<file path="src/rtl/race_pkg.sv">
// Shared definitions for the race game controller and its datapath:
// state codes, the default movement-tick period and the command decode.
package race_pkg;

  localparam int unsigned TICKS_PER_MOVE_DEFAULT = 833333;
  localparam int          TICK_WIDTH             = 20;
  localparam logic [15:0] RACE_TIME_MAX          = 16'hFFFF;

  typedef enum logic [3:0] {
    S_RESET     = 4'd0,
    S_DRAW_BG   = 4'd1,
    S_WAIT_GO   = 4'd2,
    S_WAIT_REL  = 4'd3,
    S_START     = 4'd4,
    S_DRAW_CAR  = 4'd5,
    S_WAIT_TICK = 4'd6,
    S_ERASE     = 4'd7,
    S_MOVE      = 4'd8,
    S_EXPLODE   = 4'd9,
    S_OVER      = 4'd10
  } state_t;

  typedef struct packed {
    logic set_reset_signals;
    logic start_race;
    logic draw_background;
    logic draw_car;
    logic draw_over_car;
    logic move;
    logic draw_explosion;
  } cmd_t;

  // Each state drives at most one command, which keeps the commands one-hot.
  function automatic cmd_t decode_cmds(input state_t s);
    cmd_t c;
    c = '0;
    case (s)
      S_RESET:    c.set_reset_signals = 1'b1;
      S_DRAW_BG:  c.draw_background   = 1'b1;
      S_START:    c.start_race        = 1'b1;
      S_DRAW_CAR: c.draw_car          = 1'b1;
      S_ERASE:    c.draw_over_car     = 1'b1;
      S_MOVE:     c.move              = 1'b1;
      S_EXPLODE:  c.draw_explosion    = 1'b1;
      default:    c = '0;
    endcase
    return c;
  endfunction

  // States during which the race clock runs.
  function automatic logic in_race(input state_t s);
    return (s == S_DRAW_CAR) || (s == S_WAIT_TICK) ||
           (s == S_ERASE)    || (s == S_MOVE);
  endfunction

endpackage

</file>
<file path="src/rtl/tick_gen.sv">
// Free-running movement-tick divider: counts 0..TICKS_PER_MOVE-1 and flags
// the last count of each period.
module tick_gen
  import race_pkg::*;
#(
  parameter int unsigned TICKS_PER_MOVE = TICKS_PER_MOVE_DEFAULT
) (
  input  logic clk,
  input  logic reset,
  output logic tick
);

  localparam logic [TICK_WIDTH-1:0] LAST = TICK_WIDTH'(TICKS_PER_MOVE - 1);

  logic [TICK_WIDTH-1:0] count;

  // NOTE: sequential state uses non-blocking assignments so every register
  // samples the pre-edge values, independent of block ordering.
  always_ff @(posedge clk) begin
    if (reset) begin
      count <= '0;
    end else if (count == LAST) begin
      count <= '0;
    end else begin
      count <= count + 1'b1;
    end
  end

  assign tick = (count == LAST);

endmodule

</file>
<file path="src/rtl/race_control.sv">
// Moore controller for the race game: sequences background/car drawing,
// movement on ticks, crash and finish handling, and keeps the race time.
module race_control
  import race_pkg::*;
#(
  parameter int unsigned TICKS_PER_MOVE = TICKS_PER_MOVE_DEFAULT
) (
  input  logic        Clock,
  input  logic        Reset,
  input  logic        Go,
  input  logic        KeyActive,
  input  logic        DoneDrawBackground,
  input  logic        DoneDrawCar,
  input  logic        DoneDrawOverCar,
  input  logic        DoneDrawExplosion,
  input  logic        FinishedRace,
  input  logic        HitWall,
  output logic        set_reset_signals,
  output logic        start_race,
  output logic        draw_background,
  output logic        draw_car,
  output logic        draw_over_car,
  output logic        move,
  output logic        draw_explosion,
  output logic        plot,
  output logic        Crashed,
  output logic [15:0] raceTime,
  output logic [3:0]  stateOut
);

  state_t state;
  cmd_t   cmd;
  logic   tick;
  logic   go_prev;
  logic   draw_pending;

  tick_gen #(
    .TICKS_PER_MOVE(TICKS_PER_MOVE)
  ) u_tick_gen (
    .clk  (Clock),
    .reset(Reset),
    .tick (tick)
  );

  always_comb cmd = decode_cmds(state);

  // A draw state still emitting pixels; plot is this, registered, so it lines
  // up with the datapath's registered pixel coordinates and colour.
  // NOTE: give every always_comb output a default first so no path can
  // leave it unassigned and infer a latch.
  always_comb begin
    draw_pending = 1'b0;
    case (state)
      S_DRAW_BG:  draw_pending = !DoneDrawBackground;
      S_DRAW_CAR: draw_pending = !DoneDrawCar;
      S_ERASE:    draw_pending = !DoneDrawOverCar;
      S_EXPLODE:  draw_pending = !DoneDrawExplosion;
      default:    draw_pending = 1'b0;
    endcase
  end

  always_ff @(posedge Clock) begin
    if (Reset) begin
      state    <= S_RESET;
      go_prev  <= 1'b0;
      plot     <= 1'b0;
      Crashed  <= 1'b0;
      raceTime <= '0;
    end else begin
      go_prev <= Go;
      plot    <= draw_pending;

      if (tick && in_race(state) && (raceTime != RACE_TIME_MAX)) begin
        raceTime <= raceTime + 16'd1;
      end

      case (state)
        S_RESET: begin
          state    <= S_DRAW_BG;
          raceTime <= '0;
          Crashed  <= 1'b0;
        end
        S_DRAW_BG:  if (DoneDrawBackground) state <= S_WAIT_GO;
        S_WAIT_GO:  if (Go) state <= S_WAIT_REL;
        S_WAIT_REL: if (!Go) state <= S_START;
        S_START:    state <= S_DRAW_CAR;
        S_DRAW_CAR: begin
          // A wall hit wins over a normal move when both arrive together.
          if (DoneDrawCar) begin
            if (HitWall) begin
              state   <= S_EXPLODE;
              Crashed <= 1'b1;
            end else begin
              state <= S_WAIT_TICK;
            end
          end
        end
        S_WAIT_TICK: begin
          if (tick) begin
            if (FinishedRace)   state <= S_OVER;
            else if (KeyActive) state <= S_ERASE;
          end
        end
        S_ERASE: if (DoneDrawOverCar) state <= S_MOVE;
        S_MOVE:  state <= S_DRAW_CAR;
        S_EXPLODE: begin
          Crashed <= 1'b1;
          if (DoneDrawExplosion) state <= S_OVER;
        end
        S_OVER: begin
          // Restart only on a fresh press, not on a key still held.
          if (Go && !go_prev) begin
            state   <= S_RESET;
            Crashed <= 1'b0;
          end
        end
        default: state <= S_RESET;
      endcase
    end
  end

  assign set_reset_signals = cmd.set_reset_signals;
  assign start_race        = cmd.start_race;
  assign draw_background   = cmd.draw_background;
  assign draw_car          = cmd.draw_car;
  assign draw_over_car     = cmd.draw_over_car;
  assign move              = cmd.move;
  assign draw_explosion    = cmd.draw_explosion;
  assign stateOut          = state;

endmodule

</file>
<file path="config.mk">
export PLATFORM = asap7
export DESIGN_NAME = race_control
export DESIGN_NICKNAME = d
export VERILOG_FILES = /design/src/rtl/race_pkg.sv /design/src/rtl/tick_gen.sv /design/src/rtl/race_control.sv
export SDC_FILE = /design/constraint.sdc
export NUM_CORES = 1
export LEC_CHECK = 0
export ABC_AREA = 1
export BUFFER_PORTS_ARGS = -buffer_cell BUFx2_ASAP7_75t_R
export CAP_MARGIN = 25
export CORE_MARGIN = 1.5
export CORE_UTILIZATION = 64
export CORNER = TC
export CTS_CLUSTER_SIZE = 8
export DETAILED_ROUTE_END_ITERATION = 8
export MAX_ROUTING_LAYER = M5
export PLACE_DENSITY_LB_ADDON = 0.25
export SLEW_MARGIN = 20
export SYNTH_ARGS = -nofsm -noshare
export SYNTH_HDL_FRONTEND = slang
export SYNTH_SLANG_ARGS = --single-unit
</file>
<file path="constraint.sdc">
# times in ps, capacitances in fF
create_clock -name Clock -period 670 [get_ports Clock]
set_input_delay 33.5 -clock Clock [delete_from_list [all_inputs] [get_ports Clock]]
set_output_delay 33.5 -clock Clock [all_outputs]
set_load 1 [all_outputs]
</file>
<file path="asap7_excerpts/config.mk">
# Excerpt of asap7/config.mk
# A value set with ?= is a default, which the design's own settings replace.
export DONT_USE_CELLS          = *x1p*_ASAP7* *xp*_ASAP7*
export DONT_USE_CELLS          += SDF* ICG*
export MIN_ROUTING_LAYER       ?= M2
export MIN_CLK_ROUTING_LAYER   ?= M4
export MAX_ROUTING_LAYER       ?= M7
</file>
<file path="asap7_excerpts/tech.lef">
# Excerpt of asap7/lef/asap7_tech_1x_201209.lef
LAYER M1
  TYPE ROUTING ;
  DIRECTION VERTICAL ;
  PITCH 0.036 ;
  WIDTH 0.018 ;
END M1
LAYER M2
  TYPE ROUTING ;
  DIRECTION HORIZONTAL ;
  WIDTH 0.018 ;
  PITCH 0.045 0.036 ;
END M2
LAYER M3
  TYPE ROUTING ;
  DIRECTION VERTICAL ;
  PITCH 0.036 ;
  WIDTH 0.018 ;
END M3
LAYER M4
  TYPE ROUTING ;
  DIRECTION HORIZONTAL ;
  PITCH 0.048 ;
  WIDTH 0.024 ;
END M4
LAYER M5
  TYPE ROUTING ;
  DIRECTION VERTICAL ;
  PITCH 0.048 ;
  WIDTH 0.024 ;
END M5
LAYER M6
  TYPE ROUTING ;
  DIRECTION HORIZONTAL ;
  PITCH 0.064 ;
  WIDTH 0.032 ;
END M6
LAYER M7
  TYPE ROUTING ;
  DIRECTION VERTICAL ;
  PITCH 0.064 ;
  WIDTH 0.032 ;
  TYPE ROUTING ;
  DIRECTION VERTICAL ;
END M7
# Excerpt of asap7/lef/asap7sc7p5t_28_R_1x_220121a.lef
SITE asap7sc7p5t
  CLASS CORE ;
  SIZE 0.054 BY 0.270 ;
END asap7sc7p5t
</file>
<file path="asap7_excerpts/setRC.tcl">
# Excerpt of asap7/setRC.tcl
# kohm/um and fF/um, for estimates until the routed wires are extracted.
set_layer_rc -layer M2 -resistance 4.62311E-02 -capacitance 1.84542E-01
set_layer_rc -layer M3 -resistance 3.63251E-02 -capacitance 1.53955E-01
set_layer_rc -layer M4 -resistance 2.03083E-02 -capacitance 1.89434E-01
set_layer_rc -layer M5 -resistance 1.93005E-02 -capacitance 1.71593E-01
set_layer_rc -layer M6 -resistance 1.18619E-02 -capacitance 1.76146E-01
set_layer_rc -layer M7 -resistance 1.25311E-02 -capacitance 1.47030E-01
set_wire_rc -signal -resistance 3.23151E-02 -capacitance 1.73323E-01
set_wire_rc -clock -resistance 5.13971E-02 -capacitance 1.44549E-01
</file>
<file path="asap7_excerpts/cells.lib">
/* Parts of the Liberty data used for synthesis and timing (excerpt, values as in the source).
   Cells: for some kinds of gate, the type with the most total area after synthesis of run 1. Some
   cells of the worst setup path after layout of run 1 are included. Delay tables are given for some
   arcs of that path, cut to the rows and columns near its slews and loads. Where several tables fit
   an arc's edges, the slowest sets its delay; tables that set no delay on this path are left out.
   All files have the units and conditions of the first. Other cells, attributes and tables are
   omitted. */
/* asap7/lib/NLDM/asap7sc7p5t_AO_RVT_TT_nldm_211120.lib.gz */
library (asap7sc7p5t_AO_RVT_TT_nldm_211120) {
  delay_model : table_lookup;
  capacitive_load_unit (1,ff);
  leakage_power_unit : "1pW";
  time_unit : "1ps";
  voltage_unit : "1V";
  nom_temperature : 25;
  nom_voltage : 0.7;
  operating_conditions (PVT_0P7V_25C) {
    process : 1;
    temperature : 25;
    voltage : 0.7;
  }
  lu_table_template (delay_template_7x7_x1) {
    variable_1 : input_net_transition;
    variable_2 : total_output_net_capacitance;
  }
  cell (AOI21x1_ASAP7_75t_R) {
    area : 0.11664;
    pin (Y) {
      direction : output;
      function : "(!A1 * !B) + (!A2 * !B)";
      timing () {
        related_pin : "A2";
        timing_sense : negative_unate;
        timing_type : combinational;
        cell_fall (delay_template_7x7_x1) {
          index_1 ("10, 20, 40");
          index_2 ("0.36, 0.72");
          values ( \
            "7.90629, 9.02455", \
            "9.68339, 10.9649", \
            "12.2613, 13.8808" \
          );
        }
      }
    }
    pin (A1) {
      direction : input;
      capacitance : 1.11252;
      rise_capacitance : 1.09883;
      fall_capacitance : 1.11252;
    }
    pin (A2) {
      direction : input;
      capacitance : 0.963289;
      rise_capacitance : 0.963289;
      fall_capacitance : 0.962465;
    }
    pin (B) {
      direction : input;
      capacitance : 1.13437;
      rise_capacitance : 1.13437;
      fall_capacitance : 1.1324;
    }
  }
}
/* asap7/lib/NLDM/asap7sc7p5t_INVBUF_RVT_TT_nldm_220122.lib.gz */
library (asap7sc7p5t_INVBUF_RVT_TT_nldm_211120) {
  lu_table_template (delay_template_7x7_x1) {
    variable_1 : input_net_transition;
    variable_2 : total_output_net_capacitance;
  }
  cell (INVx4_ASAP7_75t_R) {
    area : 0.08748;
    pin (Y) {
      direction : output;
      function : "!A";
      timing () {
        related_pin : "A";
        timing_sense : negative_unate;
        timing_type : combinational;
        cell_rise (delay_template_7x7_x1) {
          index_1 ("40, 80, 160");
          index_2 ("2.88, 5.76, 11.52, 23.04");
          values ( \
            "14.9641, 20.2065, 28.0286, 40.0879", \
            "20.1329, 27.3178, 38.2356, 54.0581", \
            "27.1464, 37.1948, 52.3909, 74.2495" \
          );
        }
      }
    }
    pin (A) {
      direction : input;
      capacitance : 2.33645;
      rise_capacitance : 2.3361;
      fall_capacitance : 2.33645;
    }
  }
}
/* asap7/lib/NLDM/asap7sc7p5t_OA_RVT_TT_nldm_211120.lib.gz */
library (asap7sc7p5t_OA_RVT_TT_nldm_211120) {
  lu_table_template (delay_template_7x7_x1) {
    variable_1 : input_net_transition;
    variable_2 : total_output_net_capacitance;
  }
  cell (OAI21x1_ASAP7_75t_R) {
    area : 0.11664;
    pin (Y) {
      direction : output;
      function : "(!A1 * !A2) + (!B)";
      timing () {
        related_pin : "B";
        timing_sense : negative_unate;
        timing_type : combinational;
        when : "(!A1 * A2)";
        cell_fall (delay_template_7x7_x1) {
          index_1 ("10, 20, 40");
          index_2 ("2.88, 5.76, 11.52");
          values ( \
            "16.1018, 24.424, 40.7615", \
            "19.373, 27.5656, 44.0847", \
            "25.0625, 34.3845, 50.7779" \
          );
        }
      }
    }
    pin (A1) {
      direction : input;
      capacitance : 1.1124;
      rise_capacitance : 1.1124;
      fall_capacitance : 1.09705;
    }
    pin (A2) {
      direction : input;
      capacitance : 0.952497;
      rise_capacitance : 0.952497;
      fall_capacitance : 0.952422;
    }
    pin (B) {
      direction : input;
      capacitance : 1.25069;
      rise_capacitance : 1.24855;
      fall_capacitance : 1.25069;
    }
  }
}
/* asap7/lib/NLDM/asap7sc7p5t_SEQ_RVT_TT_nldm_220123.lib */
library (asap7sc7p5t_SEQ_RVT_TT_nldm_220123) {
  lu_table_template (delay_template_7x7) {
    variable_1 : input_net_transition;
    variable_2 : total_output_net_capacitance;
  }
  cell (DFFHQNx1_ASAP7_75t_R) {
    area : 0.2916;
    leakage_power () {
      value : 229.737;
    }
    pin (QN) {
      direction : output;
      function : "IQN";
      timing () {
        related_pin : "CLK";
        timing_sense : non_unate;
        timing_type : rising_edge;
        cell_fall (delay_template_7x7) {
          index_1 ("20, 40");
          index_2 ("5.76, 11.52, 23.04");
          values ( \
            "76.3841, 97.0178, 135.181", \
            "82.014, 102.663, 140.816" \
          );
        }
      }
    }
    pin (CLK) {
      direction : input;
      capacitance : 0.474736;
      rise_capacitance : 0.474467;
      fall_capacitance : 0.474736;
    }
    pin (D) {
      direction : input;
      capacitance : 0.558822;
      rise_capacitance : 0.558822;
      fall_capacitance : 0.555706;
    }
    ff (IQN,IQNN) {
      clocked_on : "CLK";
      next_state : "!D";
    }
  }
}
/* asap7/lib/NLDM/asap7sc7p5t_SIMPLE_RVT_TT_nldm_211120.lib.gz */
library (asap7sc7p5t_SIMPLE_RVT_TT_nldm_211120) {
  lu_table_template (delay_template_7x7_x1) {
    variable_1 : input_net_transition;
    variable_2 : total_output_net_capacitance;
  }
  cell (NAND2x1_ASAP7_75t_R) {
    area : 0.08748;
    leakage_power () {
      value : 91.2355;
    }
    pin (Y) {
      direction : output;
      function : "(!A) + (!B)";
      timing () {
        related_pin : "A";
        timing_sense : negative_unate;
        timing_type : combinational;
        cell_rise (delay_template_7x7_x1) {
          index_1 ("80, 160");
          index_2 ("0.72, 1.44, 2.88");
          values ( \
            "29.1912, 34.8475, 43.9521", \
            "40.4332, 48.1528, 60.5689" \
          );
        }
      }
    }
    pin (A) {
      direction : input;
      capacitance : 0.990183;
      rise_capacitance : 0.990183;
      fall_capacitance : 0.953971;
    }
    pin (B) {
      direction : input;
      capacitance : 0.990331;
      rise_capacitance : 0.988843;
      fall_capacitance : 0.990331;
    }
  }
  cell (NAND3x2_ASAP7_75t_R) {
    area : 0.2916;
    pin (Y) {
      direction : output;
      function : "(!A) + (!B) + (!C)";
      timing () {
        related_pin : "C";
        timing_sense : negative_unate;
        timing_type : combinational;
        cell_rise (delay_template_7x7_x1) {
          index_1 ("10, 20, 40, 80");
          index_2 ("5.76, 11.52, 23.04");
          values ( \
            "25.4416, 37.1671, 60.2632", \
            "28.9642, 40.6986, 63.8066", \
            "36.5125, 48.3052, 71.2687", \
            "49.9262, 63.3462, 86.698" \
          );
        }
      }
    }
    pin (A) {
      direction : input;
      capacitance : 2.64384;
      rise_capacitance : 2.63564;
      fall_capacitance : 2.64384;
    }
    pin (B) {
      direction : input;
      capacitance : 2.58437;
      rise_capacitance : 2.58437;
      fall_capacitance : 2.48256;
    }
    pin (C) {
      direction : input;
      capacitance : 2.38467;
      rise_capacitance : 2.38467;
      fall_capacitance : 2.26772;
    }
  }
  cell (NOR2x1_ASAP7_75t_R) {
    area : 0.08748;
    leakage_power () {
      value : 82.0628;
    }
    pin (Y) {
      direction : output;
      function : "(!A * !B)";
    }
    pin (A) {
      direction : input;
      capacitance : 1.00136;
      rise_capacitance : 0.963743;
      fall_capacitance : 1.00136;
    }
    pin (B) {
      direction : input;
      capacitance : 1.01718;
      rise_capacitance : 1.01718;
      fall_capacitance : 1.01471;
    }
  }
  cell (NOR2x2_ASAP7_75t_R) {
    area : 0.1458;
    pin (Y) {
      direction : output;
      function : "(!A * !B)";
      timing () {
        related_pin : "B";
        timing_sense : negative_unate;
        timing_type : combinational;
        cell_fall (delay_template_7x7_x1) {
          index_1 ("20, 40");
          index_2 ("2.88, 5.76");
          values ( \
            "14.945, 20.0166", \
            "19.7415, 26.3428" \
          );
        }
      }
    }
    pin (A) {
      direction : input;
      capacitance : 1.93079;
      rise_capacitance : 1.86264;
      fall_capacitance : 1.93079;
    }
    pin (B) {
      direction : input;
      capacitance : 2.05083;
      rise_capacitance : 2.05083;
      fall_capacitance : 2.04352;
    }
  }
}
</file>
# Cells and area after synthesis of run 1, for the excerpt's cell types
[synth_cell_usage]
columns = ["cell_type", "n", "total_area_um2"]
rows = [
  ["DFFHQNx1", 43, 12.539],
  ["NAND2x1", 51, 4.461],
  ["NOR2x1", 42, 3.674],
  ["AOI21x1", 29, 3.383],
  ["OAI21x1", 27, 3.149],
  ["NOR2x2", 6, 0.875],
  ["NAND3x2", 2, 0.583],
  ["INVx4", 2, 0.175],
  ["other types (20)", 157, 14.653],
  ["total", 359, 43.492],
]

# Cell delays on the worst setup path of the routed design of run 1
# Extracted parasitics: loads include the wires, and delays are computed at the effective capacitance, not at the whole load.
[layout_launch]
path_kind = "reg-to-reg"
launch_clock_arrival_ps = 53.3
[layout_arcs]
columns = ["cell_type", "pins", "edge_in_out", "input_wire_delay_ps", "input_slew_ps", "fanout", "load_fF", "arc_delay_ps"]
rows = [
  ["DFFHQNx1", "CLK to QN", "rise to fall", 0.0, 36.0, 5, 6.27, 82.5],
  ["INVx4", "A to Y", "fall to rise", 0.5, 58.1, 5, 6.75, 24.8],
  ["NOR2x2", "B to Y", "rise to fall", 0.4, 30.0, 3, 4.10, 19.6],
  ["NAND2x2", "B to Y", "fall to rise", 0.4, 32.3, 2, 1.97, 17.7],
  ["OAI21x1", "B to Y", "rise to fall", 0.1, 18.7, 2, 3.63, 20.9],
  ["NAND3x2", "C to Y", "fall to rise", 0.4, 31.4, 16, 21.19, 63.0],
  ["NOR2x2", "A to Y", "rise to fall", 2.4, 112.5, 15, 25.85, 84.8],
  ["NAND2x1", "A to Y", "fall to rise", 3.7, 114.3, 1, 1.03, 36.8],
  ["AOI21x1", "A2 to Y", "rise to fall", 0.1, 36.8, 1, 0.61, 12.9],
]
[layout_path_end]
t_arrival_ps = 424.5
required_time_ps = 719.4
slack_ps = 294.9

==> results of run 1 <==
==> Yosys cell counts <==
master,count
AND2x2,11
AND2x4,1
AND3x1,19
AND4x1,5
AO21x1,6
AOI21x1,29
AOI22x1,1
BUFx12f,1
BUFx2,4
BUFx3,3
DFFHQNx1,43
INVx1,51
INVx2,2
INVx4,2
NAND2x1,51
NAND2x2,11
NAND3x1,9
NAND3x2,2
NOR2x1,42
NOR2x2,6
NOR3x1,6
OA21x2,9
OAI21x1,27
OR2x2,1
OR3x1,2
OR4x1,1
XNOR2x2,1
XOR2x2,13
==> stage by stage <==
step	cell area, um^2	cells	power, W	utilization [%]
after floorplan	43.49	359	0.0001111	-
after global routing	48.06	459	0.0001577	72.28
final	48.06	459	0.0001531	72.28
after global placement	47.20	449	0.0001159	70.99
after CTS	48.06	459	0.0001539	72.28
after detailed placement	47.20	449	0.0001161	70.99
==> registers in the layout, indices dropped and copies added (netlist names) <==
| signal | cells |
|---|---|
| Crashed | 1 |
| go_prev | 1 |
| plot | 1 |
| raceTime | 16 |
| stateOut | 4 |
| u_tick_gen.count | 20 |
==> layout make-up <==
class,count,share of cell area (%)
inverters,55,5.249
well taps,60,3.641
repair buffers,40,6.068
clock buffers,8,1.487
multi-input cells,253,57.46
flip-flops and latches,43,26.09
==> power by group <==
| part | switching (W) | total, W | internal (W) | leakage, nW |
|---|---|---|---|---|
| Combinational | 0.0000206 | 0.0000328 | 0.0000122 | 30.9 |
| Sequential | 0.00000252 | 0.0000800 | 0.0000774 | 9.44 |
| Clock | 0.0000236 | 0.0000403 | 0.0000167 | 0.784 |
| Total | 0.0000467 | 0.000153 | 0.000106 | 41.2 |
==> logic make-up after synthesis <==
| kind of cell | share of synthesized area [%] |
|---|---|
| AND/OR/NAND/NOR | 39.66 |
| AO/OA/AOI/OAI | 18.67 |
| flip-flops | 28.83 |
| XOR/XNOR | 5.163 |
| buffers and inverters | 7.677 |
==> metal layers <==
metal | vias to the layer above | part of all wire, % | GRT usage, %
M7 | - | 0 | -
M6 | 0 | 0 | -
M5 | 0 | 4.8 | 2.855
M4 | 32 | 5.4 | 1.798
M3 | 101 | 50 | 14.77
M2 | 1548 | 40 | 15.41
M1 | 1213 | - | -
==> critical path, stage by stage, from the launching register on <==
cell	delay [ps]
DFFHQNx1	83
INVx4	25
NOR2x2	20
NAND2x2	18
OAI21x1	21
NAND3x2	63
NOR2x2	85
NAND2x1	37
AOI21x1	13
==> layout by cell type, fill, tap and decap left out, drive strengths merged <==
cell    count
AO21        6
BUF        48
NAND3      11
XNOR2       1
OR3         2
DFFHQN     43
OAI21      27
NAND2      62
AOI22       1
OR2         1
AND3       19
OR4         1
AND4        5
AOI21      29
OA21        9
AND2       12
XOR2       13
NOR3        6
NOR2       48
INV        55
==> final timing paths <==
kind / startpoint / end / slack, ps / cells past startpoint
setup / recovery: stateOut[2] / raceTime[11] / 295 / 8
hold reg to reg: u_tick_gen.count[17] / u_tick_gen.count[17] / 55 / 1
setup reg to reg: stateOut[2] / raceTime[11] / 295 / 8
hold / removal: Reset / stateOut[2] / 12 / 3
==> summary.md, run 1 <==
| Metric | Value |
|---|---|
| PortBufs | 38 |
| Mapped cell area | about 43 um^2 |
| CTS tree | built |
| H-tree depth | 2 |
| Gr usage total | a little under a tenth |
| Slew Viols, Final | 0 |
| Vias per cell | 6.305 |
| Proportion of layout cells with a drive suffix above 1 | a little over a quarter |
| Top cell type's share of synthesized area | between 20% and 30% |
| Area leader, netlist | DFFHQNx1 |
| Post-route DRC | 0 |
| Place WS | slightly above 300 ps |
| Synthesized instance count | approximately 360 |
| Core Area | between 60 and 70 um^2 |
| FF+latch area | approximately 13 um^2 |
| Fin Hold WS | roughly 12 ps |
| Power Density | between 3000 and 4000 nW/um^2 |
| Multi-input gate area | 27.61 um^2 |
| Largest cells by area after synthesis | DFFHQNx1, NAND2x1, NOR2x1 |
| Period utilization | between 50% and 60% |
| Post-Syn Area per Cell | ~0.12 um^2 |
| Clock root cell | BUFx2 |
| Worst-Margin Slew | about 200 ps |
| Final net count | around 410 |
| Worst path required time | 719 ps |
| Synthesized Nets | 369 |
| Routed M4 length | 38 um |
| Clk buf depth | 2 |
| Initial DRC count | 39 |
| WL M3 | 349 um |
| Vias post-DR | roughly 2,900 |
| Seq/Total Area, Yosys | between 20% and 30% |
| Max cap viols | 0 |
| Yosys cell types | 28 |
| CP arrival | around 420 ps |
| Final ANT Viol Nets | 0 |
| # IOs | 39 |
| Max VDD drop | around 0.00095 V |
| Die height | ~11 um |
| Post-route minimum period | roughly 380 ps |
| Routed wire length | ~700 um |
| Hold-fix buffers, CTS | 2 |
| Antenna diodes | 0 |
| Post-CTS setup buffer count | 0 |
| Die area | 126.4 um^2 |
| Clock transition at path regs | around 36 ps |
| Max transition margin | a little under two fifths |
| CTS buffer count | 5 |
| First drt pass iteration count | 4 |
| Hpwl dp | between 500 and 600 um |
| Initial Util | about two thirds |
| RSZ-0062 raised after global routing | false |
| Worst-path maximum fanout | 16 |
| Setup crit end kind | flip-flop |
| Clock Skew | between 5 and 6 ps |
| Outcome | completed |
| Post-CTS Resized | 0 |
| # fillers | 402 |
| Leak | roughly 41 nW |
| Routed length on M2 | between 200 and 300 um |
| # rows | 30 |
| Synthesis-to-layout area growth | 10.49% |
| Crit Path Category | reg -> reg |
| Class of the worst hold path | in -> reg |
| Max Freq | ~2700 MHz |
| Largest net degree at the start of global routing | 17 |
| Crit path launch type | flip-flop |
| Chip width | approximately 11 um |
| Flops & latches, synth | between 40 and 50 |
| Final Worst Setup Slack | about 300 ps |
| Gr ovfl total | 0 |
| Routed WL per cell | between 1.5 and 2 um |
| Final setup vio count | 0 |
| Routability Congestion | ~0.56 |
| Yosys Warn Count | 1 |
| First-pass GRT wire length | between 1000 and 1500 um |
| Hold Fails Final Rpt | 0 |
| Setup TNS | 0 ps |
| Vias in the first global route | 2,834 |
| CTS Sinks | 43 |
| Worst skew pair latency | ~54 ps |
Power figures use the tool's default switching activity.
==> run 2: changes to the inputs <==
--- a/config.mk
+++ b/config.mk
@@ -9,7 +9,7 @@
 export BUFFER_PORTS_ARGS = -buffer_cell BUFx2_ASAP7_75t_R
 export CAP_MARGIN = 25
 export CORE_MARGIN = 1.5
-export CORE_UTILIZATION = 64
+export CORE_UTILIZATION = 59
 export CORNER = TC
 export CTS_CLUSTER_SIZE = 8
 export DETAILED_ROUTE_END_ITERATION = 8
==> constraint.sdc (replaced) <==
# times in ps, capacitances in fF
create_clock -name Clock -period 360 [get_ports Clock]
set_input_delay 18 -clock Clock [delete_from_list [all_inputs] [get_ports Clock]]
set_output_delay 18 -clock Clock [all_outputs]
set_load 1 [all_outputs]
==> summary.md, run 2 (same netlist as run 1, synthesis figures left out) <==
| Metric | Value |
|---|---|
| Power Density | 6335 nW/um^2 (+99%) |
| CTS Sinks | 43 (unchanged) |
| Routed wire length | 736 um (+4.7%) |
| Largest net degree at the start of global routing | 17 (unchanged) |
| Power, Total | 0.0003092 W (+100%) |
| Routed WL per cell | 1.579 um (+3.1%) |
| Worst path required time | 406 ps (-313 ps) |
| Gr usage total | 9.015% (-0.32 points) |
| Antenna diodes | 0 (unchanged) |
| Clock root cell | BUFx2 |
| Initial DRC count | 75 (+92%) |
| Crit path launch type | flip-flop |
| Clock Skew | 6.530 ps (+1.252 ps) |
| Initial Util | 60.90% (-4.5 points) |
| Vias in the first global route | 2,844 (+0.35%) |
| Die area | 134.2 um^2 (+6.2%) |
| Routability Congestion | 0.5710 (+2.2%) |
| Final setup vio count | 0 (unchanged) |
| Leak | 42.39 nW (+3.0%) |
| Crit-path cells | NOR2x1 > NAND2x1 > NOR3x1 > NAND2x1 > AND2x2 > INVx1 > NOR2x1 > OA21x2 |
| Max VDD drop | 0.002507 V (+170%) |
| Post-CTS Resized | 0 (unchanged) |
| Worst skew pair latency | 58 ps (+4 ps) |
| CTS tree | built |
| Final ANT Viol Nets | 0 (unchanged) |
| Chip width | 11.59 um (+3.0%) |
| Proportion of layout cells with a drive suffix above 1 | 27.72% (+0.91 points) |
| Max Freq | 3104 MHz (+16%) |
| Class of the worst hold path | in -> reg |
| Max transition margin | 61.12% (+24 points) |
| Post-route minimum period | 322.2 ps (-52.93 ps) |
| CP arrival | 368 ps (-56 ps) |
| Crit path launch | u_tick_gen.count[9] |
| # fillers | 415 (+3.2%) |
| Core Area | 71.41 um^2 (+7.4%) |
| Vias per cell | 6.361 (+0.88%) |
| First-pass GRT wire length | 1263 um (+5.3%) |
| Worst-path maximum fanout | 16 (unchanged) |
| First drt pass iteration count | 3 (-1) |
| Post-route DRC | 0 (unchanged) |
| Clock transition at path regs | 47 ps (+11 ps) |
| Hpwl dp | 591.9 um (+2.8%) |
| Largest stage delay on the critical path | 81 ps (-3 ps) |
| CTS buffer count | 5 (unchanged) |
| Worst path slowest cell | DFFHQNx1 |
| PortBufs | 38 (unchanged) |
| H-tree depth | 2 (unchanged) |
| Max cap viols | 0 (unchanged) |
| Vias post-DR | 2,964 (+2.4%) |
| Largest register FFs | 20 (unchanged) |
| Commonest non-fill, non-tap cells in the layout | INVx1, NAND2x1, BUFx2 |
| Final net count | 413 (+1.2%) |
| Period utilization | 89.49% (+34 points) |
| R2r startpoint | u_tick_gen.count[9] |
| Worst-Margin Slew | 124.4 ps (-75.93 ps) |
| Crit path max-delay family | simple AND/OR/NAND/NOR gates |
| Gr ovfl total | 0 (unchanged) |
| Synthesis-to-layout area growth | 12.24% |
| Clk buf depth | 2 (unchanged) |
| Biggest register | u_tick_gen.count |
| Outcome | completed |
| Hold Path Origin | DoneDrawCar |
| RSZ-0062 raised after global routing | false |
| Die height | 11.59 um (+3.0%) |
| Setup crit end kind | flip-flop |
| # IOs | 39 (unchanged) |
| # rows | 31 (+3.3%) |
| Setup TNS | 0 ps (unchanged) |
| Slew Viols, Final | 0 (unchanged) |
| Hold Fails Final Rpt | 0 (unchanged) |
| Crit Path Category | reg -> reg |
| Crit path buf inv count | 1 (unchanged) |
run 2: worst reg2reg max path, stage delays in order, from the launching register on:
cell,delay [ps]
DFFHQNx1,81
NOR2x1,20
NAND2x1,21
NOR3x1,33
NAND2x1,26
AND2x2,55
INVx1,36
NOR2x1,16
OA21x2,23
run 2: path summary, 6_finish.rpt:
path | cells past startpoint | slack [ps] | end
max | 8 | 38 | u_tick_gen.count[13]
min | 5 | 2 | plot
max reg2reg | 8 | 38 | u_tick_gen.count[13]
min reg2reg | 1 | 54 | u_tick_gen.count[17]
run 2: area by class of cell:
class	count	area, um^2	area share (%)
clock buffer	6	0.8019	1.643
clock inverter	2	0.2041	0.4182
inverter	55	2.522	5.167
multi-input combinational	253	27.61	56.57
sequential	43	12.54	25.69
tap	62	1.808	3.704
timing repair buffer	45	3.324	6.810
run 2: per-layer routing:
| layer | part of all wire, % | global-route usage, % | routed length [um] | vias up |
|---|---|---|---|---|
| M5 | 3.4 | 2.104 | 25 | 0 |
| M4 | 7.6 | 1.655 | 56 | 26 |
| M3 | 49 | 14.08 | 362 | 125 |
| M7 | 0 | - | 0 | - |
| M2 | 40 | 15.70 | 291 | 1591 |
| M1 | - | - | - | 1222 |
| M6 | 0 | - | 0 | 0 |
run 2: power by group:
part	switching [W]	internal, W	total, W
Clock	0.0000530	0.0000454	0.0000984
Combinational	0.0000381	0.0000238	0.0000620
Sequential	0.00000482	0.000144	0.000149
run 2: stage by stage:
stage          worst slack [ps]  utilization, %  hold WS, ps  std cells  area [um^2]
6_report                  37.83           68.35        1.667        466        48.81
5_1_grt                   22.32           68.35        3.409        466        48.81
4_1_cts                   36.15           68.35        1.227        466        48.81
3_5_place_dp              40.67           66.54        46.05        454        47.52
3_3_place_gp              47.15           66.54        45.24        454        47.52
2_1_floorplan             69.42               -        25.78        359        43.49
run 2: what timing repair did:
item | 4_1_cts | 5_1_grt
hold buffers | 4 | 0
setup buffers | 0 | 0
hold endpoints to repair | 5 | 0
==> run 3: changes to the inputs <==
==> constraint.sdc (replaced) <==
# times in ps, capacitances in fF
create_clock -name Clock -period 360 [get_ports Clock]
set_input_delay 72 -clock Clock [delete_from_list [all_inputs] [get_ports Clock]]
set_output_delay 72 -clock Clock [all_outputs]
set_load 1 [all_outputs]
==> summary.md, run 3 (same netlist as run 1, synthesis figures left out) <==
| Metric | Value |
|---|---|
| Final Cell Area | 48.52 um^2 (-0.60%) |
| Initial DRC count | 58 (-23%) |
| Placement Cell Area | 47.52 um^2 (unchanged) |
| # rows | 31 (unchanged) |
| Gr ovfl total | 0 (unchanged) |
| Routed WL per cell | 1.571 um (-0.50%) |
| Final setup vio count | 0 (unchanged) |
| Max Freq | 2919 MHz (-6.0%) |
| H-tree depth | 2 (unchanged) |
| # fillers | 415 (unchanged) |
| Crit path launch type | flip-flop |
| Max cap viols | 0 (unchanged) |
| CP arrival | 271 ps (-98 ps) |
| Worst-path maximum fanout | 6 (-10) |
| Clock root cell | BUFx2 |
| WP depth | 3 (-5) |
| # IOs | 39 (unchanged) |
| Clock Skew | 6.726 ps (+0.1955 ps) |
| Worst path required time | 288 ps (-118 ps) |
| CTS Sinks | 43 (unchanged) |
| Vias in the first global route | 2,841 (-0.11%) |
| Vias post-DR | 2,954 (-0.34%) |
| First-pass GRT wire length | 1252 um (-0.87%) |
| Crit path launch | stateOut[1] |
| CTS buffer count | 5 (unchanged) |
| Largest net degree at the start of global routing | 17 (unchanged) |
| Post-CTS setup buffer count | 0 (unchanged) |
| Max VDD drop | 0.002510 V (+0.14%) |
| Worst path slowest cell | DFFHQNx1 |
| Hold-fix buffers, CTS | 0 (-4) |
| Worst r2r dst | u_tick_gen.count[13] |
| Period utilization | 95.17% (+5.7 points) |
| Final net count | 409 (-0.97%) |
| Antenna diodes | 0 (unchanged) |
| Die area | 134.2 um^2 (unchanged) |
| Die height | 11.59 um (unchanged) |
| Synthesis-to-layout area growth | 11.57% |
| Routability Congestion | 0.5710 (unchanged) |
| Routed length on M2 | 290 um (-0.34%) |
| Worst reg-to-reg setup slack | 38 ps (about the same) |
| Largest register FFs | 20 (unchanged) |
| Routed M4 length | 55 um (-1.8%) |
| Proportion of layout cells with a drive suffix above 1 | 27.00% (-0.72 points) |
| Setup TNS | 0 ps (unchanged) |
| Vias per cell | 6.394 (+0.53%) |
| Routed wire length | 726 um (-1.4%) |
| Largest stage delay on the critical path | 87 ps (+6 ps) |
| Clock transition at path regs | 47 ps (about the same) |
| Post-route minimum period | 342.6 ps (+20.46 ps) |
| Leak | 42.12 nW (-0.64%) |
| Crit path max-delay family | simple AND/OR/NAND/NOR gates |
| Core Area | 71.41 um^2 (unchanged) |
| First drt pass iteration count | 3 (unchanged) |
| CTS tree | built |
| Post-CTS Resized | 0 (unchanged) |
| PortBufs | 38 (unchanged) |
| Commonest non-fill, non-tap cells in the layout | INVx1, NAND2x1, DFFHQNx1, BUFx2, NOR2x1 |
| Crit-path cells | NAND2x1 > NOR2x2 > BUFx2 |
| Gr usage total | 8.921% (-0.094 points) |
| R2r startpoint | u_tick_gen.count[9] |
| Worst skew pair latency | 58 ps (about the same) |
| Final ANT Viol Nets | 0 (unchanged) |
| Worst-Margin Slew | 124.1 ps (-0.3565 ps) |
| Power Density | 6356 nW/um^2 (+0.33%) |
| Class of the worst hold path | in -> reg |
| Clk buf depth | 2 (unchanged) |
| Hold Fails Final Rpt | 0 (unchanged) |
| Crit Path Category | reg -> out |
| Biggest register | u_tick_gen.count |
| Slew Viols, Final | 0 (unchanged) |
| WL M3 | 355 um (-1.9%) |
| Crit path buf inv count | 1 (unchanged) |
| Setup crit end kind | output port |
| Max transition margin | 61.23% (+0.11 points) |
| Hpwl dp | 591.9 um (unchanged) |
| Outcome | completed |
| Post-route DRC | 0 (unchanged) |
| Crit path to | draw_car |
| Initial Util | 60.90% (unchanged) |
| RSZ-0062 raised after global routing | false |
| R2r worst-path depth | 8 (unchanged) |
| Chip width | 11.59 um (unchanged) |
[run 3: changes by cell type in the layout (fill, tap and decap cells not counted)]
cell | before | now
BUFx2 | 47 | 43
[run 3: cell type report]
type	count	area, um^2	area share [%]
clock inverter	2	0.2041	0.4207
timing repair buffer	41	3.033	6.250
clock buffer	6	0.8019	1.653
multi-input combinational	253	27.61	56.91
sequential	43	12.54	25.84
inverter	55	2.522	5.198
tap	62	1.808	3.726
[run 3: worst min path at each step]
| stage | start | end | slack, ps | cells after the start |
|---|---|---|---|---|
| finish | Reset | stateOut[1] | 30 | 2 |
| CTS | Reset | stateOut[1] | 29 | 2 |
| detailed placement | u_tick_gen.count[17] | u_tick_gen.count[17] | 56 | 1 |
| global placement | u_tick_gen.count[17] | u_tick_gen.count[17] | 55 | 1 |
| floorplan | u_tick_gen.count[17] | u_tick_gen.count[17] | 54 | 1 |
| global route | Reset | stateOut[2] | 29 | 2 |
[run 3: routing by layer]
layer | up-vias | share of wire [%] | global-route usage [%]
M7 | - | 0 | -
M5 | 0 | 3.4 | 2.104
M1 | 1214 | - | -
M3 | 144 | 49 | 13.92
M4 | 24 | 7.6 | 1.596
M2 | 1572 | 40 | 15.57
M6 | 0 | 0 | -
[run 3: per-stage QoR]
stage	power [W]	worst slack, ps	util [%]	cells	hold slack [ps]
floorplan	0.0002067	69.42	-	359	53.79
global placement	0.0002167	47.15	66.54	454	55.27
detailed placement	0.0002170	40.67	66.54	454	56.27
CTS	0.0003095	17.91	67.95	462	29.39
global route	0.0003161	7.321	67.95	462	28.97
finish	0.0003084	17.37	67.95	462	29.55
[run 3: where the power goes]
| group | internal (W) | switching [W] |
|---|---|---|
| clock | 0.0000454 | 0.0000529 |
| combinational | 0.0000232 | 0.0000380 |
| sequential | 0.000144 | 0.00000484 |
| total | 0.000213 | 0.0000957 |
[run 3: worst register-to-register path: cells and delay by family (launching register included)]
family          cells  stage delay, ps
flops               1              81
compound gates      1              23
buf+inv             1              35
simple gates        6             171
